[src/rtl/mod8_down_counter_ego1_pkg.sv]
// Shared definitions for the EGO1 mod-8 counter board tops (up and down).
// Contents:
//   db_state_e  - debouncer FSM states
//   LED_*       - LED bit positions for the counter state and the borrow/carry flag
//   led_map()   - packs a 3-bit state {y3,y2,y1} and a flag bit onto the 16 LEDs
package mod8_down_counter_ego1_pkg;

  typedef enum logic [1:0] {
    DB_IDLE         = 2'd0,
    DB_WAIT_PRESS   = 2'd1,
    DB_PRESSED      = 2'd2,
    DB_WAIT_RELEASE = 2'd3
  } db_state_e;

  localparam int unsigned LED_Y3     = 0;
  localparam int unsigned LED_Y2     = 1;
  localparam int unsigned LED_Y1     = 2;
  localparam int unsigned LED_BORROW = 3;

  // State MSB (y3) lands on LED 0, so the state appears bit-reversed on led[2:0].
  function automatic logic [15:0] led_map(input logic [2:0] state, input logic flag);
    logic [15:0] led;
    led             = '0;
    led[LED_Y3]     = state[2];
    led[LED_Y2]     = state[1];
    led[LED_Y1]     = state[0];
    led[LED_BORROW] = flag;
    return led;
  endfunction

endpackage

[src/rtl/mod8_down_counter_ego1_btn_debounce.sv]
// Push-button conditioner: 2-flop synchroniser followed by a press/release
// debounce FSM. A level must be stable for DEBOUNCE_CYCLES samples before it is
// accepted; each accepted edge produces a single-cycle registered pulse.
// Ports:
//   clk        in   board clock
//   rst        in   synchronous, active-high reset
//   btn        in   raw asynchronous, bouncy button level (released = 0)
//   press_p    out  one-cycle pulse on a debounced press
//   release_p  out  one-cycle pulse on a debounced release
module btn_debounce
  import mod8_down_counter_ego1_pkg::*;
#(
  parameter int unsigned DEBOUNCE_CYCLES = 1_000_000,
  parameter int unsigned CNT_W           = 20
) (
  input  logic clk,
  input  logic rst,
  input  logic btn,
  output logic press_p,
  output logic release_p
);

  localparam logic [CNT_W-1:0] CNT_LAST = CNT_W'(DEBOUNCE_CYCLES - 1);

  logic             sync1_q;
  logic             sync2_q;
  db_state_e        state_q;
  logic [CNT_W-1:0] cnt_q;
  logic             press_q;
  logic             release_q;

  always_ff @(posedge clk) begin
    if (rst) begin
      sync1_q <= 1'b0;
      sync2_q <= 1'b0;
    end else begin
      sync1_q <= btn;
      sync2_q <= sync1_q;
    end
  end

  always_ff @(posedge clk) begin
    if (rst) begin
      state_q   <= DB_IDLE;
      cnt_q     <= '0;
      press_q   <= 1'b0;
      release_q <= 1'b0;
    end else begin
      press_q   <= 1'b0;
      release_q <= 1'b0;
      case (state_q)
        DB_IDLE: begin
          if (sync2_q) begin
            state_q <= DB_WAIT_PRESS;
            cnt_q   <= '0;
          end
        end
        DB_WAIT_PRESS: begin
          if (!sync2_q) begin
            state_q <= DB_IDLE;
          end else if (cnt_q == CNT_LAST) begin
            state_q <= DB_PRESSED;
            press_q <= 1'b1;
          end else begin
            cnt_q <= cnt_q + CNT_W'(1);
          end
        end
        DB_PRESSED: begin
          if (!sync2_q) begin
            state_q <= DB_WAIT_RELEASE;
            cnt_q   <= '0;
          end
        end
        DB_WAIT_RELEASE: begin
          if (sync2_q) begin
            state_q <= DB_PRESSED;
          end else if (cnt_q == CNT_LAST) begin
            state_q   <= DB_IDLE;
            release_q <= 1'b1;
          end else begin
            cnt_q <= cnt_q + CNT_W'(1);
          end
        end
        default: state_q <= DB_IDLE;
      endcase
    end
  end

  assign press_p   = press_q;
  assign release_p = release_q;

endmodule

[src/rtl/mod8_down_counter_ego1.sv]
// EGO1 board top: 3-bit mod-8 down-counter.
// A debounced release of S1 decrements the state (wrapping 0 -> 7 and setting
// borrow); a debounced press of S2 loads the DIP-switch preset and clears
// borrow. Load wins when both pulses coincide.
// Ports:
//   clk        in   100 MHz board clock
//   rst        in   synchronous, active-high reset
//   btn_step   in   S1 button (step on release)
//   btn_load   in   S2 button (load on press)
//   sw_preset  in   load value {y3,y2,y1}
//   led_pin    out  [0]=y3 [1]=y2 [2]=y1 [3]=borrow, [15:4]=0; register-driven
module mod8_down_counter_ego1
  import mod8_down_counter_ego1_pkg::*;
#(
  parameter int unsigned DEBOUNCE_CYCLES = 1_000_000,
  parameter int unsigned CNT_W           = 20
) (
  input  logic        clk,
  input  logic        rst,
  input  logic        btn_step,
  input  logic        btn_load,
  input  logic [2:0]  sw_preset,
  output logic [15:0] led_pin
);

  logic       step_release;
  logic       load_press;
  logic       step_press_unused;
  logic       load_release_unused;

  logic [2:0] state_q, state_d;
  logic       borrow_q, borrow_d;

  btn_debounce #(
    .DEBOUNCE_CYCLES (DEBOUNCE_CYCLES),
    .CNT_W           (CNT_W)
  ) u_db_step (
    .clk       (clk),
    .rst       (rst),
    .btn       (btn_step),
    .press_p   (step_press_unused),
    .release_p (step_release)
  );

  btn_debounce #(
    .DEBOUNCE_CYCLES (DEBOUNCE_CYCLES),
    .CNT_W           (CNT_W)
  ) u_db_load (
    .clk       (clk),
    .rst       (rst),
    .btn       (btn_load),
    .press_p   (load_press),
    .release_p (load_release_unused)
  );

  always_comb begin
    state_d  = state_q;
    borrow_d = borrow_q;
    if (load_press) begin
      state_d  = sw_preset;
      borrow_d = 1'b0;
    end else if (step_release) begin
      state_d  = state_q - 3'd1;
      borrow_d = (state_q == 3'b000);
    end
  end

  always_ff @(posedge clk) begin
    if (rst) begin
      state_q  <= '0;
      borrow_q <= 1'b0;
    end else begin
      state_q  <= state_d;
      borrow_q <= borrow_d;
    end
  end

  assign led_pin = led_map(state_q, borrow_q);

endmodule
[config.mk]
export PLATFORM = asap7
export DESIGN_NAME = mod8_down_counter_ego1
export DESIGN_NICKNAME = d
export VERILOG_FILES = /design/src/rtl/mod8_down_counter_ego1_pkg.sv /design/src/rtl/mod8_down_counter_ego1_btn_debounce.sv /design/src/rtl/mod8_down_counter_ego1.sv
export SDC_FILE = /design/constraint.sdc
export NUM_CORES = 1
export LEC_CHECK = 0
export BUFFER_PORTS_ARGS = -buffer_cell BUFx2_ASAP7_75t_R
export CORE_MARGIN = 2
export CORE_UTILIZATION = 50
export CORNER = BC
export DETAILED_ROUTE_END_ITERATION = 12
export PLACE_DENSITY = 0.7
export SLEW_MARGIN = 15
export SYNTH_ARGS = -nofsm -noshare
export SYNTH_HDL_FRONTEND = slang
export SYNTH_SLANG_ARGS = --single-unit
[constraint.sdc]
# times in ps, capacitances in fF
create_clock -name clk -period 250 [get_ports clk]
set_input_delay 50 -clock clk [delete_from_list [all_inputs] [get_ports clk]]
set_output_delay 50 -clock clk [all_outputs]
set_load 2 [all_outputs]
Word-level counts from Yosys, hierarchy flattened
Index checks and enable logic that the tools add are counted.

cells by class
  reduce and logical (&&, ||, !) cells = 11
  eq/ne operators = 20
  $add $sub $neg = 3
  mux-type cells = 30
  bitwise operators = 3

operators by type and width
  operator                                                                 number
  20-bit two-way mux                                                       10
  20-bit case mux with 4 select lines                                      2
  20-bit by 1-bit adder with 20-bit output, second input constant          2
  20-bit == test, second input constant                                    2
  2-bit two-way mux                                                        12
  2-bit case mux with 4 select lines                                       2
  4-bit AND reduction                                                      4
  2-bit == test, second input constant                                     4
  2-bit by 1-bit inequality test with 1-bit output, second input constant  4
  2-bit inequality test, second input constant                             4
  3-bit two-way mux                                                        2
  3-bit by 1-bit inequality test with 1-bit output, second input constant  2
  3-bit inequality test, second input constant                             2
  3-bit OR reduction                                                       2
  2-bit by 1-bit == test with 1-bit output, second input constant          2
  2-bit zero test                                                          2
  3-bit zero test                                                          1
  1-bit inverter                                                           3
  3-bit by 1-bit subtractor with 3-bit output, second input constant       1
  1-bit two-way mux                                                        2
  2-bit nonzero test                                                       1
  2-bit OR reduction                                                       1

word-level totals
  logic and storage cells = 79
  input bits = 7
  bits in registers = 54
  output and inout port bits = 16

Longest topological paths before layout
  depth after elaboration = 4
  mapped depth = 7

Hierarchy
Synthesis repeated with hierarchy kept, for this count alone.

second synthesis, totals
  cell total of the unflattened synthesis = 334
  area, all modules = 42.705 um^2

by module, submodules not included
  module                  instances  cells an instance  sequential area each (um^2)  area each (um^2)
  btn_debounce            2          148                7.582                        19.289
  mod8_down_counter_ego1  1          38                 1.166                        4.126

Worst setup path after synthesis
No wires, ideal clock.

  path kind = flip-flop to flip-flop
  from = register u_db_step.cnt_q[0]
  to = register u_db_step.cnt_q[16]
  clock period less this slack = 244.0 ps
  stages on the path, launching flop included = 8
  path buffers = 1
  data required time = 234.8 ps
  slack = 6.0 ps
  data arrival time = 228.7 ps
  cell sequence = DFFHQNx1 OR5x1 OR4x1 OR4x1 BUFx6f OR4x1 NAND2x1 OA211x2

between the ends
  word-level cells in the longest chain between the ends = 4
  elaborated cells between the ends (all ways) = 6
  those cells by class = add/sub: 1; eq/ne: 1; mux: 4

RTL lines
  element                                                                            line                                                                                  source
  start, declared                                                                    mod8_down_counter_ego1_btn_debounce.sv:28                                             logic [CNT_W-1:0] cnt_q;
  start signal, assigned                                                             mod8_down_counter_ego1_btn_debounce.sv:65                                             cnt_q <= cnt_q + CNT_W'(1);
  start signal, assigned                                                             mod8_down_counter_ego1_btn_debounce.sv:81                                             cnt_q <= cnt_q + CNT_W'(1);
  20-bit by 1-bit adder with 20-bit output / 20-bit == test (equally long branches)  n/a
  20-bit two-way mux (*)                                                             mod8_down_counter_ego1_btn_debounce.sv:61, mod8_down_counter_ego1_btn_debounce.sv:77
  20-bit two-way mux, on equally long branches                                       mod8_down_counter_ego1_btn_debounce.sv:75, mod8_down_counter_ego1_btn_debounce.sv:59
  20-bit case mux with 4 select lines (*)                                            mod8_down_counter_ego1_btn_debounce.sv:51                                             case (state_q)

Every way passes the cells marked *; elsewhere a longest branch is shown, timed or not. The select of a mux whose other input is x is not followed.
A chain may end at the register's enable or synchronous reset.

Final worst setup path
  from = register u_db_step.cnt_q[3]
  to = register u_db_step.cnt_q[16]

The elaborated chain is that of the path after synthesis.

==> impl.org <==
** Clock network
- PostCTS Resize Cnt :: 0
- TritonCTS built the clock tree.
- Number of sinks on the clock net :: 54
- Clock-pin slew was measured on the worst setup and hold paths at 36 ps.
- Number of clock buffers inserted by TritonCTS :: 5
- Buffer levels on the longest clock path :: 2
- Buffers added to address setup during post-CTS repair amount to 0.
- CTS Root Cell :: BUFx2_ASAP7_75t_R
- The H-tree generated during clock tree synthesis spans 2 levels.
- Hold buffer count at CTS :: 0
- The later pin in the worst-skew pair is clocked with a latency of 43 ps.

** Floorplan
- Starting density of the core :: 52.16%
- Core region area :: 71.41 um^2
- After floorplanning, the core was divided into 31 placement rows.
- Width of the chip :: 12.63 um
- Area of the die :: 159.5 um^2
- In this run the vertical extent of the chip is 12.63 um.
- 23 I/O pins were placed.

** STA
- Worst slew pin tran :: 107.2 ps
- The worst path uses 94.01% of the clock period.
- Clock Skew :: 4.830 ps
- In this run the tightest slew margin relative to its limit is 66.50%.
- The smallest clock period supported by the final layout is computed as 235.0 ps.
- F_max :: 4255 MHz
- Unrepaired setup endpoints after global routing :: false
- Setup violation total in the final timing report :: 0
- The final max-slew violation count was 0.
- The count of endpoints failing hold in the final timing report was 0.
- Adding up every negative setup slack in the final design gives 0 ps.

** Logic synthesis
- Of all cell types, the one taking the most synthesized area is DFFHQNx1_ASAP7_75t_R.
- Share of synthesized flip-flops with an asynchronous set or reset :: 0%
- Compound-cell area share of the yosys netlist :: 12.17%
- Ranked by instance count, the synthesized netlist is headed by 54 x DFFHQNx1_ASAP7_75t_R, 24 x AND3x1_ASAP7_75t_R, 24 x BUFx2_ASAP7_75t_R.
- Syn. warnings :: 1
- Summing the areas of all xor and xnor instances in the mapped netlist gives 5.597% of the synthesized area.
- Sequential area share after synthesis :: 42.27%
- Simple-gate portion of the synthesized area :: 32.05%
- The mapped netlist covers 37.25 um^2.
- Most used DFF post-synth :: DFFHQNx1_ASAP7_75t_R
- Average footprint of a synthesized cell :: 0.1312 um^2
- Library cell with the highest instance count after synthesis :: DFFHQNx1_ASAP7_75t_R
- Synthesized netlist cell count :: 284
- Summing the areas of all fa, ha and maj instances in the mapped netlist gives 0% of the synthesized area.
- Number of flip-flops and latches in the synthesized netlist :: 54
- Proportion of netlist area held by the largest area contributor :: 42.27%
- Sorting the synthesized cells by area gives the leading types as DFFHQNx1_ASAP7_75t_R 42%, AND3x1_ASAP7_75t_R 5.6%, BUFx2_ASAP7_75t_R 4.7%.
- Synth unique cells :: 27
- After synthesis, the largest family of logic cells by area is simple AND/OR/NAND/NOR gates.

** Hold path
- The path class of the tightest hold or removal check is input port to flop.

** Global routing
- For this run, global-route usage on M4 was measured as 1.398%.
- In this run the most used layer during global routing was M2.
- The number of global-route vias before repair came to 2,126.
- Global-route wire length before repair :: 974 um
- After global routing the overflow that remains totals 0.
- Entering global routing, the biggest net connects 21 pins.
- M2 global-route usage :: 11.17%
- Global routing consumed, over all layers together, 4.438% of the routing resources.
- Global routing consumed, on the M3 layer, 7.959% of the routing resources.

** Job
- Max-capacitance violation count :: 0

** Place
- Placed Instances :: 351
- Detail Placement HPWL :: 423.7 um
- The congestion estimate from routability-driven global placement came to 0.5370.
- Input and output buffers added on the ports amount to 10.

** Detailed routing
- After detailed routing, the average wire length per cell comes to 1.582 um.
- After detailed routing, the number of vias per cell comes to 6.510.
- The first routing iteration left 76 violations.
- Summing over every cut layer, the via total after detailed routing is 2,337.
- For this block, wires on M2 add up to 257 um.
- Once detail routing completed, the nets flagged for antenna violations numbered 0.
- Summed over all layers, the routed wires come to 568 um.
- Total length of routed M3 wires :: 263 um
- Post-route DRC violation count :: 0
- Sum of M4 wire segment lengths after detailed routing :: 38 um
- Drt first pass iters :: 2

** Setup path
- Crit path DAT :: 272 ps
- The largest single stage delay on the critical path is 47 ps.
- Biggest fanout along the worst timing path :: 6
- CP Launch Type :: flop
- Most repeated library cell on the critical path :: OR4x1_ASAP7_75t_R
- The slowest stage of the critical path is the DFFHQNx1_ASAP7_75t_R cell.
- Kind of end point of the critical path :: flop
- Data on the critical path is required at its endpoint by 287 ps.
- Largest delay share family, worst path :: simple AND/OR/NAND/NOR gates
- The signal on the critical path passes through OR5x1 > OR4x1 > OR4x1 > OR4x1 > NAND2x1 > OA211x2.
- Buf+Inv Stages, Crit Path :: 0
- By startpoint and endpoint, the worst setup path is classified as flop to flop.

** Final layout
- Nets@finish :: 303
- The number of antenna diodes in the final layout is 0.
- Relative to the synthesized area, the layout overhead comes to 8.219%.
- In the final layout, the share of cells above drive strength 1 is 26.94%.
- Post-route insts no fill :: 359

** Power and ir drop
- In this run the power density over the cells is 14,150 mW/mm^2.
- Static leakage power :: 24.46 nW
- Across the VDD grid, the largest voltage drop is 0.004420 V.

** Status
- Outcome :: complete, no violations
## placed cells by master (no fill, tap or decap), drive strengths merged, types with 2 or more instances in the layout
cell type / netlist / routed
NOR2: 11 / 11
OR3: 16 / 16
NAND2: 18 / 18
AND3: 24 / 24
OAI21: 14 / 14
AO21: 5 / 5
AND2: 18 / 18
OR5: 10 / 10
INV: 23 / 23
BUF: 25 / 27
OA211: 7 / 7
DFFHQN: 54 / 54
AOI21: 5 / 5
TIELO: 1 / 12
OA21: 5 / 5
OR4: 15 / 15
AND4: 4 / 4
OR2: 9 / 9
OAI22: 2 / 2
XOR2: 9 / 9
XNOR2: 4 / 4
## state kept, by name, indices dropped and copies added, names as in the netlist
name / count
u_db_load.sync1_q: 1
u_db_load.sync2_q: 1
u_db_load.press_p: 1
state_q: 3
u_db_step.release_p: 1
u_db_step.sync2_q: 1
u_db_load.state_q: 2
u_db_step.sync1_q: 1
u_db_load.cnt_q: 20
u_db_step.state_q: 2
borrow_q: 1
u_db_step.cnt_q: 20
## layout make-up
| type | count | area (um^2) |
|---|---|---|
| clock buffer | 8 | 1.152 |
| fill | 403 | 31.10 |
| inverter | 23 | 1.006 |
| multi-input combinational | 181 | 18.56 |
| sequential | 54 | 15.75 |
| tap | 62 | 1.808 |
| tie | 12 | 0.5249 |
| timing repair buffer | 19 | 1.516 |
## stage by stage
step	instance area (um^2)	util [%]	hold slack (ps)	power, mW	setup WS [ps]
2_1_floorplan	37.73	-	32.81	0.3610	6.028
3_3_place_gp	39.16	54.84	32.87	0.3605	17.51
3_5_place_dp	39.16	54.84	33.30	0.3606	15.23
4_1_cts	40.31	56.45	13.77	0.5736	15.98
5_1_grt	40.31	56.45	12.21	0.5841	8.274
6_report	40.31	56.45	14.69	0.5705	14.97
## per-layer routing
| metal | share of wire [%] | vias to the layer above |
|---|---|---|
| M6 | 0 | 0 |
| M1 | - | 979 |
| M4 | 6.7 | 13 |
| M5 | 1.4 | 0 |
| M3 | 46 | 90 |
| M2 | 45 | 1255 |
| M7 | 0 | - |
## final timing paths
kind                           start                   to  slack [ps]  cells past startpoint
setup reg to reg  u_db_step.cnt_q[3]  u_db_step.cnt_q[16]          15                      6
setup / recovery  u_db_step.cnt_q[3]  u_db_step.cnt_q[16]          15                      6
hold reg to reg    u_db_step.sync1_q    u_db_step.sync2_q          30                      1
hold / removal              btn_load    u_db_load.sync1_q          15                      2
## where the power goes
| group | internal (mW) | switching [mW] | total (mW) | leakage [nW] |
|---|---|---|---|---|
| clock | 0.118 | 0.105 | 0.222 | 0.989 |
| sequential | 0.325 | 0.00136 | 0.326 | 8.90 |
| combinational | 0.00712 | 0.0146 | 0.0217 | 14.6 |
## cells by family (layout without fill, tap and decap cells)
group	Yosys count	count (layout)
DFF	54	54
other	1	12
and+or+nand+nor	128	128
AOI/OAI and AO/OA	40	40
buffers and inverters	48	50
xor gates and xnor gates	13	13
## worst reg2reg max path, stage delays in order (launching register included)
cell and delay (ps):
DFFHQNx1_ASAP7_75t_R 47, OR5x1_ASAP7_75t_R 46, OR4x1_ASAP7_75t_R 38, OR4x1_ASAP7_75t_R 38, OR4x1_ASAP7_75t_R 33, NAND2x1_ASAP7_75t_R 9, OA211x2_ASAP7_75t_R 20
Power figures use the tool's default switching activity.
